## config.mk

```make
export PLATFORM = ihp-sg13g2
export DESIGN_NAME = aram_arbiter
export DESIGN_NICKNAME = d
export VERILOG_FILES = /design/src/rtl/aram_arbiter.sv
export SDC_FILE = /design/constraint.sdc
export NUM_CORES = 1
export LEC_CHECK = 0
export ABC_AREA = 1
export BUFFER_PORTS_ARGS = -buffer_cell sg13g2_buf_1
export CORE_MARGIN = 25
export CORE_UTILIZATION = 51
export CTS_BUF_LIST = sg13g2_buf_4
export CTS_CLUSTER_DIAMETER = 150
export DETAILED_ROUTE_END_ITERATION = 16
export HOLD_SLACK_MARGIN = 0.15
export PLACE_DENSITY = 0.89
export SLEW_MARGIN = 0
export SYNTH_ARGS = -nofsm -noshare
export SYNTH_HDL_FRONTEND = slang
export SYNTH_SLANG_ARGS = --single-unit
```

## constraint.sdc

```tcl
create_clock -name clock -period 1.3 [get_ports clock]
set_input_delay 0.13 -clock clock [delete_from_list [all_inputs] [get_ports clock]]
set_output_delay 0.13 -clock clock [all_outputs]
set_load 0.005 [all_outputs]
```

## src/rtl/aram_arbiter.sv

```systemverilog
// ============================================================================
// aram_arbiter: shares the single-port audio RAM between the CPU and the DSP
// fetch engine. CPU has priority; the DSP is forced through after
// DSP_MAX_WAIT consecutive losses. Read data is routed back to its owner.
// Optional macro ARAM_ARB_DBG_PORT_EN adds a highest-priority debug port.
// Revision: 1.0
// ============================================================================
`default_nettype none

module aram_arbiter #(
  parameter int ADDR_WIDTH   = 16,
  parameter int DATA_WIDTH   = 8,
  parameter int DSP_MAX_WAIT = 3
) (
  input  logic                  clock,
  input  logic                  reset,
  input  logic                  cpu_req,
  input  logic [ADDR_WIDTH-1:0] cpu_addr,
  input  logic                  cpu_we,
  input  logic [DATA_WIDTH-1:0] cpu_wdata,
  output logic                  cpu_gnt,
  output logic [DATA_WIDTH-1:0] cpu_rdata,
  output logic                  cpu_rvalid,
  input  logic                  dsp_req,
  input  logic [ADDR_WIDTH-1:0] dsp_addr,
  input  logic                  dsp_we,
  input  logic [DATA_WIDTH-1:0] dsp_wdata,
  output logic                  dsp_gnt,
  output logic [DATA_WIDTH-1:0] dsp_rdata,
  output logic                  dsp_rvalid,
`ifdef ARAM_ARB_DBG_PORT_EN
  input  logic                  dbg_req,
  input  logic [ADDR_WIDTH-1:0] dbg_addr,
  input  logic                  dbg_we,
  input  logic [DATA_WIDTH-1:0] dbg_wdata,
  output logic                  dbg_gnt,
  output logic [DATA_WIDTH-1:0] dbg_rdata,
  output logic                  dbg_rvalid,
`endif
  output logic [ADDR_WIDTH-1:0] mem_addr,
  output logic [DATA_WIDTH-1:0] mem_wdata,
  output logic                  mem_we,
  output logic                  mem_re,
  input  logic [DATA_WIDTH-1:0] mem_rdata,
  output logic [3:0]            starve_cnt
);

  localparam logic [1:0] OWN_NONE = 2'd0;
  localparam logic [1:0] OWN_CPU  = 2'd1;
  localparam logic [1:0] OWN_DSP  = 2'd2;
  localparam logic [1:0] OWN_DBG  = 2'd3;
  localparam logic [3:0] MAX_WAIT = 4'(DSP_MAX_WAIT);

  logic [1:0]            winner;
  logic                  force_dsp;
  logic [ADDR_WIDTH-1:0] sel_addr;
  logic [DATA_WIDTH-1:0] sel_wdata;
  logic                  sel_we;

  logic [1:0]            owner_q, owner_d;
  logic [3:0]            starve_q, starve_d;
  logic [ADDR_WIDTH-1:0] last_addr_q, last_addr_d;
  logic [DATA_WIDTH-1:0] last_wdata_q, last_wdata_d;

  // Winner selection; nothing is granted while reset is high.
  always_comb begin
    force_dsp = dsp_req && (starve_q >= MAX_WAIT);
    winner    = OWN_NONE;
    if (!reset) begin
`ifdef ARAM_ARB_DBG_PORT_EN
      if (dbg_req)        winner = OWN_DBG;
      else
`endif
      if (force_dsp)      winner = OWN_DSP;
      else if (cpu_req)   winner = OWN_CPU;
      else if (dsp_req)   winner = OWN_DSP;
    end
  end

  always_comb begin
    sel_addr  = cpu_addr;
    sel_wdata = cpu_wdata;
    sel_we    = cpu_we;
    case (winner)
      OWN_DSP: begin
        sel_addr  = dsp_addr;
        sel_wdata = dsp_wdata;
        sel_we    = dsp_we;
      end
`ifdef ARAM_ARB_DBG_PORT_EN
      OWN_DBG: begin
        sel_addr  = dbg_addr;
        sel_wdata = dbg_wdata;
        sel_we    = dbg_we;
      end
`endif
      default: ;
    endcase
  end

  always_ff @(posedge clock) begin
    if (reset) begin
      owner_q      <= OWN_NONE;
      starve_q     <= 4'd0;
      last_addr_q  <= '0;
      last_wdata_q <= '0;
    end else begin
      owner_q      <= owner_d;
      starve_q     <= starve_d;
      last_addr_q  <= last_addr_d;
      last_wdata_q <= last_wdata_d;
    end
  end

  // Owner tracks the requester whose read returns next cycle.
  always_comb begin
    owner_d      = OWN_NONE;
    starve_d     = starve_q;
    last_addr_d  = last_addr_q;
    last_wdata_d = last_wdata_q;
    if (winner != OWN_NONE) begin
      last_addr_d  = sel_addr;
      last_wdata_d = sel_wdata;
      if (!sel_we) owner_d = winner;
    end
    if (winner == OWN_DBG) begin
      starve_d = starve_q;
    end else if (dsp_req && winner == OWN_CPU) begin
      starve_d = (starve_q == 4'd15) ? 4'd15 : starve_q + 4'd1;
    end else if (winner == OWN_DSP || !dsp_req) begin
      starve_d = 4'd0;
    end
  end

  always_comb begin
    cpu_gnt    = (winner == OWN_CPU);
    dsp_gnt    = (winner == OWN_DSP);
    mem_re     = (winner != OWN_NONE) && !sel_we;
    mem_we     = (winner != OWN_NONE) && sel_we;
    mem_addr   = reset ? '0 : ((winner != OWN_NONE) ? sel_addr : last_addr_q);
    mem_wdata  = reset ? '0 : ((winner != OWN_NONE) ? sel_wdata : last_wdata_q);
    cpu_rvalid = !reset && (owner_q == OWN_CPU);
    dsp_rvalid = !reset && (owner_q == OWN_DSP);
    cpu_rdata  = mem_rdata;
    dsp_rdata  = mem_rdata;
    starve_cnt = reset ? 4'd0 : starve_q;
`ifdef ARAM_ARB_DBG_PORT_EN
    dbg_gnt    = (winner == OWN_DBG);
    dbg_rvalid = !reset && (owner_q == OWN_DBG);
    dbg_rdata  = mem_rdata;
`endif
  end

endmodule

`default_nettype wire

```

# ---- Yosys cells after proc, flatten, opt, wreduce, memory -nomap -nowiden
# Cells that the tools add are included.
dict set report classes {
  addsub 1
  eq_ne 6
  n_reduce_logical 14
  n_mux 15
  order_cmp 1
  bitwise_logic 2
}
# cell n
set op_table {}
lappend op_table {{two-way mux 16 bit} 3}
lappend op_table {{two-way mux 8 bit} 3}
lappend op_table {{two-way mux 4 bit} 4}
lappend op_table {{two-way mux 2 bit} 4}
lappend op_table {{== test 2 bit, second input constant} 3}
lappend op_table {{logical AND 1 bit} 6}
lappend op_table {{adder 4 x 1 -> 4 bit, second input constant} 1}
lappend op_table {{== test 2 x 1 -> 1 bit, second input constant} 2}
lappend op_table {{== test 4 bit, second input constant} 1}
lappend op_table {{>= comparator 4 x 2 -> 1 bit, second input constant} 1}
lappend op_table {{nonzero test 2 bit} 2}
lappend op_table {{zero test 1 bit} 3}
lappend op_table {{OR reduction 3 bit} 1}
lappend op_table {{NOT 1 bit} 2}
lappend op_table {{AND reduction 2 bit} 1}
lappend op_table {{logical OR 1 bit} 1}
lappend op_table {{two-way mux 1 bit} 1}
dict set report totals {
  out_inout_bits 50
  ff_bits 30
  wordCells 43
  input_bits 62
}

# ---- Depth between registers and ports, before layout
# Gate-level depths: netlist of the first run.
dict set report depth {
  ltp_word 8
  ltp_mapped 8
  ltp_nobuf 6
}

# ---- Worst setup path before layout of the first run
# No wires, ideal clock.
dict set report synth_path {
  path_kind {register to output}
  start {register starve_q[0]}
  end {output port mem_addr[0]}
  t_required_ns 1.170
  setup_slack_ns 0.448
  arrival_time_ns 0.722
  stages_incl_launch_ff 8
  n_path_buf 1
  path_cell_list {dfrbpq_1 > nand2_1 > nand2_2 > nand2_2 > buf_4 > nand2_1 > nor2b_1 > nor2b_1}
}
dict set report synth_via {
  elab_chain_len 8
  elab_cells_between_ends 9
  cone_classes {order compare: 1; eq/ne: 1; mux: 5; reduce/logical: 2}
}
# item line_no
set synth_lines {}
lappend synth_lines {{from (decl)} 61} ;# logic [3:0] starve_q, starve_d;
lappend synth_lines {{from (signal assigned)} 109} ;# starve_q <= starve_d;
lappend synth_lines {{>= comparator 4 x 2 -> 1 bit *} 67} ;# force_dsp = dsp_req && (starve_q >= MAX_WAIT);
lappend synth_lines {{logical AND 1 bit *} 67}
lappend synth_lines {{two-way mux 2 bit *} 74} ;# if (force_dsp) winner = OWN_DSP;
lappend synth_lines {{two-way mux 2 bit *} 69} ;# if (!reset) begin
lappend synth_lines {{== test 2 bit} 84} ;# case (winner)
lappend synth_lines {{two-way mux 16 bit} 84}
lappend synth_lines {{two-way mux 16 bit * (2 in series)} 140} ;# mem_addr = reset ? '0 : ((winner != OWN_NONE) ? sel_addr : last_addr_q);
lappend synth_lines {{to (decl)} 40} ;# output logic [ADDR_WIDTH-1:0] mem_addr,
# Every way passes the cells marked *; elsewhere a longest branch is shown, timed or not.

# ---- Worst setup path in the final report of the first run
dict set report layout_path {
  start {register starve_q[0]}
  end {output port mem_addr[12]}
}
# The elaborated chain is that of the path after synthesis.

==> reports/metrics.csv, run 1 <==
stage;metric;value;unit
outcome;outcome;finished clean;
die;start_util;54.1;%
yosys;ys_ff_latch;28;
yosys;synth.distinct_cells;17;
yosys;synth_flop_cell;dfrbpq_1;
global_route;grt_pass1_wl;11900;um
clock_tree;clk_pin_slew;0.05;ns
clock_tree;cts_num_sinks;28;
die;die_h;129;um
yosys;postSynthCellCount;259;
global_route;grt_usage;6.64;%
die;tapCellCount;0;
global_route;grt_pass1_vias;1773;
placed_design;place.port_buffers;85;
power_and_ir_drop;p_leak;129;nW
cells_and_area;nets;437;
critical_path;worstPathMaxFanout;8;
critical_path;r2r_slack;0.28;ns
sta;fin_skew;0.00353;ns
routing;routed_wl;8060;um
clock_tree;clk_path_buf_depth;2;
routing;drc;0;
die;fp.dieArea;0.0168;mm2
routing;drtPass1Iterations;4;
cells_and_area;antenna-diode-count;0;
global_route;grt_overflow;0;
sta;slew_viol_final;0;
critical_path;startpoint;starve_q[0];
critical_path;crit_end;mem_addr[12];
critical_path;critPathLaunchType;flop;
die;coreArea;0.00595;mm2
critical_path;critPathRequiredTime;1.17;ns
min_path;worst_hold_path_type;in2reg;
clock_tree;cts_made_buffers;5;
job;maxCapViolations;0;
critical_path;rr_worst_depth;8;
sta;tightestPinTransition;0.178;ns
yosys;syn-cell-area;0.00322;mm2
critical_path;r2r_start;starve_q[1];
routing;drtIter0Drc;92;
yosys;synth-seq-area-share;42.6;%
sta;drv_fanout;0;
clock_tree;clock_latency;0.20;ns
min_path;holdPathStages;3;
yosys;synth.area.top_cells;dfrbpq_1 (43%), nor2b_1 (14%), nand2_1 (11%);
routing;vias;1792;
routing;ant_nets;0;
die;die_x;129;um
cells_and_area;area_growth;27.5;%
sta;hold_viol_final;0;
global_route;antenna_found_initial;0;
routing;avgRoutedWirePerCell;21.6;um
routing;viasPerCell;4.80;
yosys;synthTopCellsByCount;nand2_1 (50), nor2b_1 (49), inv_1 (33);
sta;slew_headroom;92.9;%
sta;fin_crit;1.23;ns
clock_tree;cts_tree;done;
sta;setup_ws;0.0722;ns
die;rows;20;
placed_design;post-place-ws;0.117;ns
cells_and_area;drive_gt1_share;5.36;%
yosys;yosysTopAreaCell;dfrbpq_1;
critical_path;path_class;reg2out;
sta;fmax;814;MHz
global_route;grt_max_degree;9;
clock_tree;cts.htree.levels;2;
sta;setup_viol;0;
clock_tree;cts_root_buf;buf_4;
yosys;avgSynthCellArea;12.4;um2
critical_path;rr_endpoint;owner_q[0];
placed_design;dpl.hpwl;6820;um
die;ios;112;
yosys;yosysTopAreaCellShare;42.6;%
critical_path;endpoint_kind;output pin;
sta;period_share;94.4;%
critical_path;arrival;1.10;ns
yosys;yosysMostFrequentCell;nand2_1;
placed_design;place.gp.congestion;0.509;
power_and_ir_drop;power.density;450;mW/mm2
yosys;ys_warn_count;1;
sta;setup_tns;0;ns
sta;rsz0062_at_grt;yes;
power_and_ir_drop;ir_worst_vdd;4.81;mV
[registers in the layout (all words and copies together), names as in the netlist]
register	count
last_addr_q	16
owner_q	2
last_wdata_q	8
starve_q	2
[worst min-delay path by stage]
| stage | endpoint | slack [ns] | from |
|---|---|---|---|
| 2_1_floorplan | owner_q[1] | 0.19 | dsp_we |
| 3_3_place_gp | starve_q[0] | 0.26 | starve_q[0] |
| 3_5_place_dp | cpu_rdata[3] | 0.26 | mem_rdata[3] |
| 4_1_cts | starve_q[1] | 0.16 | cpu_req |
| 5_1_grt | starve_q[1] | 0.16 | cpu_req |
| 6_report | starve_q[1] | 0.17 | cpu_req |
[cell type report]
type / count / area, um2
clock buffers: 5 / 72.6
repair buffers: 113 / 856
multi-input cells: 164 / 1400
inverters: 33 / 180
tie cells: 30 / 218
fillers: 329 / 1850
flip-flops and latches: 28 / 1370
[per-stage QoR]
step	instances	instance area (um2)	utilization, %	hold slack, ns	power (W)
2_1_floorplan	287	3420	-	0.186	0.00143
3_3_place_gp	363	3950	66.4	0.255	0.00152
3_5_place_dp	363	3950	66.4	0.260	0.00153
4_1_cts	371	4060	68.2	0.158	0.00185
5_1_grt	373	4100	69.0	0.162	0.00192
6_report	373	4100	69.0	0.168	0.00185
[power by group]
part           internal [W]  switching [W]  total, W
clock network      0.000143       0.000179  0.000322
registers           0.00123     0.00000920   0.00124
logic              0.000135       0.000152  0.000286
[kinds of logic (layout without fill, tap and decap cells)]
| family | after synthesis | after routing | share of synthesized area (%) |
|---|---|---|---|
| AND/OR/NAND/NOR | 137 | 137 | 35.8 |
| AO/OA/AOI/OAI | 27 | 27 | 7.61 |
| flip-flops | 28 | 28 | 42.6 |
| other | 2 | 30 | 0.451 |
| buffers and inverters | 65 | 151 | 13.5 |
[cells in the final DEF (no fill, tap or decap), drive strengths merged]
cell type and count:
nand3 27, dlygate4sd3 1, o21ai 1, inv 33, nor3 2, tiehi 28
and3 1, nand2 52, tielo 2, nor2 6, a21oi 26, nor2b 49
buf 117, dfrbpq 28
[metal layers]
layer | up-vias | wire, um | part of all wire (%) | GRT usage, %
Metal1 | 995 | - | - | -
Metal2 | 758 | 4750 | 59 | 18.6
Metal3 | 39 | 3060 | 38 | 9.08
Metal4 | 0 | 250 | 3.1 | 0.0284
Metal5 | - | 0 | 0 | 0
[worst max-delay path, cell delays in order, from the launching register on]
cell and delay (ns):
dfrbpq_2 0.20, nand2_2 0.05, nand2_2 0.10, nand2_2 0.09
buf_4 0.13, nand2_1 0.05, nor2b_1 0.07, nor2b_1 0.09
buf_1 0.11
[repair_timing]
action | 4_1_cts | 5_1_grt
setup endpoints to repair | 23 | 24
setup buffers | 2 | 2
endpoints found under the hold margin | 1 | 0
resized for setup | 3 | 11
pin swaps | 0 | 0
hold buffers | 1 | 0
Power figures use the tool's default switching activity.
==> run 2: changes to the inputs <==
--- a/config.mk
+++ b/config.mk
@@ -7,6 +7,7 @@
 export LEC_CHECK = 0
 export ABC_AREA = 1
 export BUFFER_PORTS_ARGS = -buffer_cell sg13g2_buf_1
+export CORE_ASPECT_RATIO = 1.4
 export CORE_MARGIN = 25
 export CORE_UTILIZATION = 51
 export CTS_BUF_LIST = sg13g2_buf_4
==> run 2 against run 1 <==
Against the previous run:
- power rose by 1.5%
- die area rose by 0.67%
- non-clock buffer count rose by 13
- routed wire length rose by 4.2%
- via count rose by 4.6%
- sequential power barely moved
- combinational power rose by 10%
- final cell count rose by 3.5%
- utilization rose by 2.4 points
- final area rose by 4.6%
- global-route usage barely moved
- fmax rose by 0.62%
==> reports/metrics.csv, run 2 (synthesis results as in run 1) <==
stage;metric;value;unit
clock_tree;cts_root_buf;buf_4;
routing;routed_wl;8400;um
global_route;grt_max_degree;9;
sta;tightestPinTransition;0.166;ns
die;fp.dieArea;0.0169;mm2
power_and_ir_drop;ir_worst_vdd;5.49;mV
power_and_ir_drop;switching_share;18.5;%
routing;vias;1875;
power_and_ir_drop;p_seq_share;66.1;%
global_route;antenna_found_initial;0;
sta;rsz0062_at_grt;yes;
cells_and_area;final_cell_mix;buf_1 (107), nand2_1 (48), nor2b_1 (41);
die;rows;24;
routing;ant_nets;0;
critical_path;path_class;reg2out;
cells_and_area;drive_gt1_share;9.59;%
critical_path;arrival;1.09;ns
critical_path;worstPathMaxFanout;6;
sta;setup_viol;0;
placed_design;dpl.hpwl;6860;um
placed_design;post-place-ws;0.130;ns
clock_tree;cts_made_buffers;5;
power_and_ir_drop;comb_power_share;16.8;%
clock_tree;cts.htree.levels;2;
clock_tree;cts_tree;done;
sta;setup_ws;0.0799;ns
die;die_h;144;um
die;ios;112;
critical_path;rr_worst_depth;11;
power_and_ir_drop;power.density;437;mW/mm2
critical_path;r2r_slack;0.15;ns
critical_path;rr_endpoint;last_wdata_q[1];
cells_and_area;num-fill-cells;324;
power_and_ir_drop;switchingPower;0.000347;W
cells_and_area;nets;450;
global_route;grt_overflow;0;
placed_design;place.gp.congestion;0.571;
power_and_ir_drop;p_total;0.00187;W
routing;viasPerCell;4.86;
clock_tree;clk_path_buf_depth;2;
min_path;worst_hold_path_type;in2reg;
power_and_ir_drop;power.internal;0.00153;W
critical_path;crit_end;mem_addr[5];
sta;slew_viol_final;0;
global_route;grt_pass1_wl;11800;um
routing;avgRoutedWirePerCell;21.8;um
routing;drtIter0Drc;184;
outcome;outcome;finished clean;
power_and_ir_drop;clkPwrFrac;17.1;%
critical_path;critPathRequiredTime;1.17;ns
cells_and_area;reg_top3;last_addr_q (16), last_wdata_q (8);
sta;drv_fanout;0;
routing;drc;0;
placed_design;place.port_buffers;85;
job;maxCapViolations;0;
cells_and_area;antenna-diode-count;0;
cells_and_area;area_growth;33.3;%
critical_path;critPathLaunchType;flop;
cells_and_area;regMostFlops;last_addr_q;
sta;fmax;820;MHz
routing;drtPass1Iterations;4;
power_and_ir_drop;p_leak;125;nW
global_route;grt_pass1_vias;1769;
die;tapCellCount;0;
die;start_util;53.6;%
die;die_x;117;um
die;coreArea;0.00601;mm2
critical_path;startpoint;starve_q[0];
sta;period_share;93.9;%
cells_and_area;largest_reg_flops;16;
clock_tree;cts_num_sinks;28;
cells_and_area;final_common_cell;buf_1;
clock_tree;clk_pin_slew;0.05;ns
sta;hold_viol_final;0;
critical_path;endpoint_kind;output pin;
sta;fin_skew;0.00152;ns
clock_tree;clock_latency;0.19;ns
sta;slew_headroom;93.4;%
critical_path;r2r_start;starve_q[0];
global_route;grt_usage;6.62;%
sta;fin_crit;1.22;ns
==> run 2: changes by cell type in the layout (fill, tap and decap cells not counted) <==
cell           change
buf_1              +4
buf_2              +6
buf_4              -1
buf_8              +3
dfrbpq_1           -1
dfrbpq_2           +1
dlygate4sd3_1      +1
nand2_1            -1
nand2_2            +1
nor2b_1            -7
nor2b_2            +7
==> run 2: how the worst min path moves through the flow <==
stage / startpoint / endpoint / slack [ns] / cells after the start
2_1_floorplan: dsp_we / owner_q[1] / 0.19 / 1
3_3_place_gp: starve_q[0] / starve_q[0] / 0.26 / 1
3_5_place_dp: mem_rdata[5] / cpu_rdata[5] / 0.26 / 0
4_1_cts: cpu_addr[4] / last_addr_q[4] / 0.17 / 4
5_1_grt: cpu_wdata[4] / last_wdata_q[4] / 0.17 / 4
6_report: cpu_addr[0] / last_addr_q[0] / 0.18 / 4
==> run 2: worst max-delay path: stages (launching register included) <==
cell and delay (ns):
dfrbpq_2 0.20, nand2_2 0.04, nand2_2 0.10, nand2_2 0.12, buf_2 0.11, nand2_1 0.07, nor2b_2 0.10, nor2b_1 0.07
buf_2 0.09
==> run 2: layout make-up <==
| type | instances | area [um2] | area share (%) |
|---|---|---|---|
| clock buffer | 5 | 72.6 | 1.69 |
| inverter | 33 | 180 | 4.19 |
| multi-input combinational | 164 | 1430 | 33.4 |
| timing repair buffer | 126 | 1010 | 23.6 |
| sequential | 28 | 1380 | 32.1 |
| tie | 30 | 218 | 5.07 |
==> run 2: per-stage QoR <==
step	hold WS [ns]	TNS [ns]	cells	instance area, um2	util, %
after floorplan	0.186	0	287	3420	-
after global placement	0.259	0	363	3950	65.8
after detailed placement	0.260	0	363	3950	65.8
after CTS	0.172	0	371	4070	67.8
after global routing	0.172	-0.0806	386	4290	71.4
final	0.182	0	386	4290	71.4
==> run 2: power groups by stage <==
stage	Clock [W]	Combinational [W]	Sequential, W
after floorplan	0	0.000180	0.00125
after detailed placement	0	0.000277	0.00125
after CTS	0.000330	0.000284	0.00124
final	0.000320	0.000315	0.00124
after global routing	0.000369	0.000355	0.00124
after global placement	0	0.000270	0.00125
==> run 2: repair_timing <==
| item | CTS | global route |
|---|---|---|
| setup endpoints to repair | 19 | 26 |
| hold buffers | 2 | 0 |
| setup buffers | 1 | 15 |
| gates cloned | 0 | 0 |
| resized for setup | 4 | 29 |
| endpoints found under the hold margin | 3 | 0 |
| pin swaps | 0 | 2 |
==> run 2: metal layers <==
layer	routed length (um)	up-vias	GRT usage, %
Metal2	4780	794	18.3
Metal4	274	2	0.0578
Metal5	29	-	0
Metal3	3320	56	9.42
Metal1	-	1023	-
==> run 3: changes to the inputs <==
--- a/config.mk
+++ b/config.mk
@@ -15,7 +15,7 @@
 export DETAILED_ROUTE_END_ITERATION = 16
 export HOLD_SLACK_MARGIN = 0.15
 export PLACE_DENSITY = 0.89
-export SLEW_MARGIN = 0
+export SKIP_LAST_GASP = 1
 export SYNTH_ARGS = -nofsm -noshare
 export SYNTH_HDL_FRONTEND = slang
 export SYNTH_SLANG_ARGS = --single-unit
==> constraint.sdc (replaced) <==
create_clock -name clock -period 1.3 [get_ports clock]
set_input_delay 0.26 -clock clock [delete_from_list [all_inputs] [get_ports clock]]
set_output_delay 0.26 -clock clock [all_outputs]
set_load 0.005 [all_outputs]
==> run 3 against run 2 <==
Against the previous run:
- the run now ends with setup timing unresolved
- power increased by 7.9%
- clock skew increased by 0.0023 ns
- critical endpoint unchanged
- first-iteration DRC count increased by 44%
- die area unchanged
- highest routed layer unchanged
- sequential power about the same
- largest power group unchanged
- clock power about the same
- final area increased by 20%
- combinational power increased by 48%
==> reports/metrics.csv, run 3 (synthesis results as in run 1) <==
stage;metric;value;unit
power_and_ir_drop;p_seq_share;61.3;%
sta;slew_headroom;92.8;%
critical_path;critPathRequiredTime;1.04;ns
power_and_ir_drop;switchingPower;0.000398;W
global_route;grt_usage;7.78;%
placed_design;dpl.hpwl;6740;um
die;coreArea;0.00601;mm2
global_route;grt_pass1_wl;14000;um
clock_tree;clock_latency;0.19;ns
global_route;antenna_found_initial;0;
die;die_h;144;um
sta;period_share;104;%
clock_tree;clk_path_buf_depth;2;
power_and_ir_drop;power.internal;0.00162;W
cells_and_area;drive_gt1_share;28.4;%
sta;hold_slack;0.197;ns
cells_and_area;area_growth;60.4;%
clock_tree;cts_root_buf;buf_4;
clock_tree;clk_pin_slew;0.05;ns
global_route;grt_max_degree;9;
power_and_ir_drop;ir_worst_vdd;10.5;mV
cells_and_area;final_cell_mix;buf_1 (122), buf_2 (39), inv_1 (31), nor2b_2 (31), tiehi (28);
sta;hold_viol_final;0;
routing;viasPerCell;5.14;
cells_and_area;antenna-diode-count;0;
sta;setup_viol;26;
routing;drtPass1Iterations;4;
cells_and_area;nets;501;
routing;routed_wl;10500;um
clock_tree;cts_num_sinks;28;
routing;avgRoutedWirePerCell;24.0;um
placed_design;dp_cells;377;
cells_and_area;num-fill-cells;226;
die;start_util;53.6;%
cells_and_area;regMostFlops;last_addr_q;
outcome;violations;setup timing;
placed_design;place.port_buffers;85;
min_path;worst_hold_path_type;in2reg;
critical_path;path_class;reg2out;
clock_tree;cts_tree;done;
outcome;outcome;complete, but fails checks;
cells_and_area;final_common_cell;buf_1;
power_and_ir_drop;power.density;392;mW/mm2
sta;fin_crit;1.36;ns
power_and_ir_drop;p_total;0.00202;W
placed_design;place.gp.congestion;0.564;
sta;fin_skew;0.00377;ns
die;rows;24;
sta;setup_tns;-0.778;ns
job;maxCapViolations;0;
power_and_ir_drop;comb_power_share;23.1;%
sta;setup_ws;-0.0558;ns
sta;tightestPinTransition;0.180;ns
clock_tree;cts_made_buffers;5;
critical_path;endpoint_kind;output pin;
die;fp.dieArea;0.0169;mm2
cells_and_area;seqCellArea;0.00138;mm2
cells_and_area;reg_top3;last_addr_q (16), last_wdata_q (8);
cells_and_area;multi_input_area;0.00161;mm2
critical_path;arrival;1.10;ns
routing;drc;0;
cells_and_area;finalNonFillerCells;437;
routing;vias;2247;
routing;ant_nets;0;
sta;slew_viol_final;0;
sta;drv_fanout;0;
critical_path;worstPathMaxFanout;4;
critical_path;critPathLaunchType;flop;
clock_tree;cts.htree.levels;2;
die;ios;112;
die;die_x;117;um
sta;fmax;738;MHz
routing;drtIter0Drc;265;
power_and_ir_drop;clkPwrFrac;15.7;%
clock_tree;cts_hold_buf;0;
cells_and_area;largest_reg_flops;16;
critical_path;rr_worst_depth;14;
global_route;grt_overflow;0;
power_and_ir_drop;p_leak;97.2;nW
sta;rsz0062_at_grt;yes;
critical_path;r2r_slack;0.01;ns
cells_and_area;final_core_utilization;85.9;%
die;tapCellCount;0;
global_route;grt_pass1_vias;2091;
power_and_ir_drop;switching_share;19.7;%
min_path;holdPathStages;2;
[run 3: cell count changes in the layout (fill, tap and decap cells not counted), sizes merged]
cell / before / now
buf: 129 / 182
dlygate4sd3: 2 / 0
[run 3: worst max-delay path, cell delays in order (launching register included)]
cell      delay [ns]
dfrbpq_2        0.20
nand2_2         0.04
nand2_2         0.09
nand2_2         0.08
buf_8           0.10
buf_16          0.07
nand2_2         0.03
nor2b_2         0.08
nor2b_1         0.09
buf_2           0.11
[run 3: per-stage QoR]
stage | cell area (um2) | setup slack [ns]
finish | 5160 | -0.0558
global route | 5160 | -0.138
CTS | 4900 | -0.0205
detailed placement | 4110 | -0.00650
global placement | 4110 | 0.0206
floorplan | 3420 | 0.209
[run 3: power by group through the flow]
stage / clock network, W / registers (W) / logic, W
floorplan: 0 / 0.00125 / 0.000180
global placement: 0 / 0.00125 / 0.000291
detailed placement: 0 / 0.00125 / 0.000298
CTS: 0.000327 / 0.00124 / 0.000391
global route: 0.000359 / 0.00124 / 0.000514
finish: 0.000317 / 0.00124 / 0.000467
[run 3: path summary, 6_finish.rpt]
check | from | endpoint
setup / recovery | starve_q[0] | mem_addr[5]
hold / removal | dsp_we | owner_q[1]
setup reg to reg | starve_q[0] | last_addr_q[10]
hold reg to reg | starve_q[1] | starve_q[1]
[run 3: repair_timing]
| action | 4_1_cts | 5_1_grt |
|---|---|---|
| setup endpoints to repair | 26 | 35 |
| setup buffers | 57 | 15 |
| resized for setup | 59 | 64 |
| pin swaps | 2 | 3 |
[run 3: layer usage]
layer   routed length [um]  up-vias  share of wire (%)  global-route usage, %
Metal1                   -     1126                  -                      -
Metal2                6060      980                 58                   22.9
Metal3                3690      135                 35                   10.0
Metal4                 718        6                6.8                 0.0578
Metal5                  18        -               0.17                      0
[run 3: cell type report]
class,instances,area share (%)
timing repair buffer,177,33.1
clock buffer,5,1.41
multi-input combinational,164,31.1
sequential,28,26.6
tie,30,4.22
inverter,33,3.55
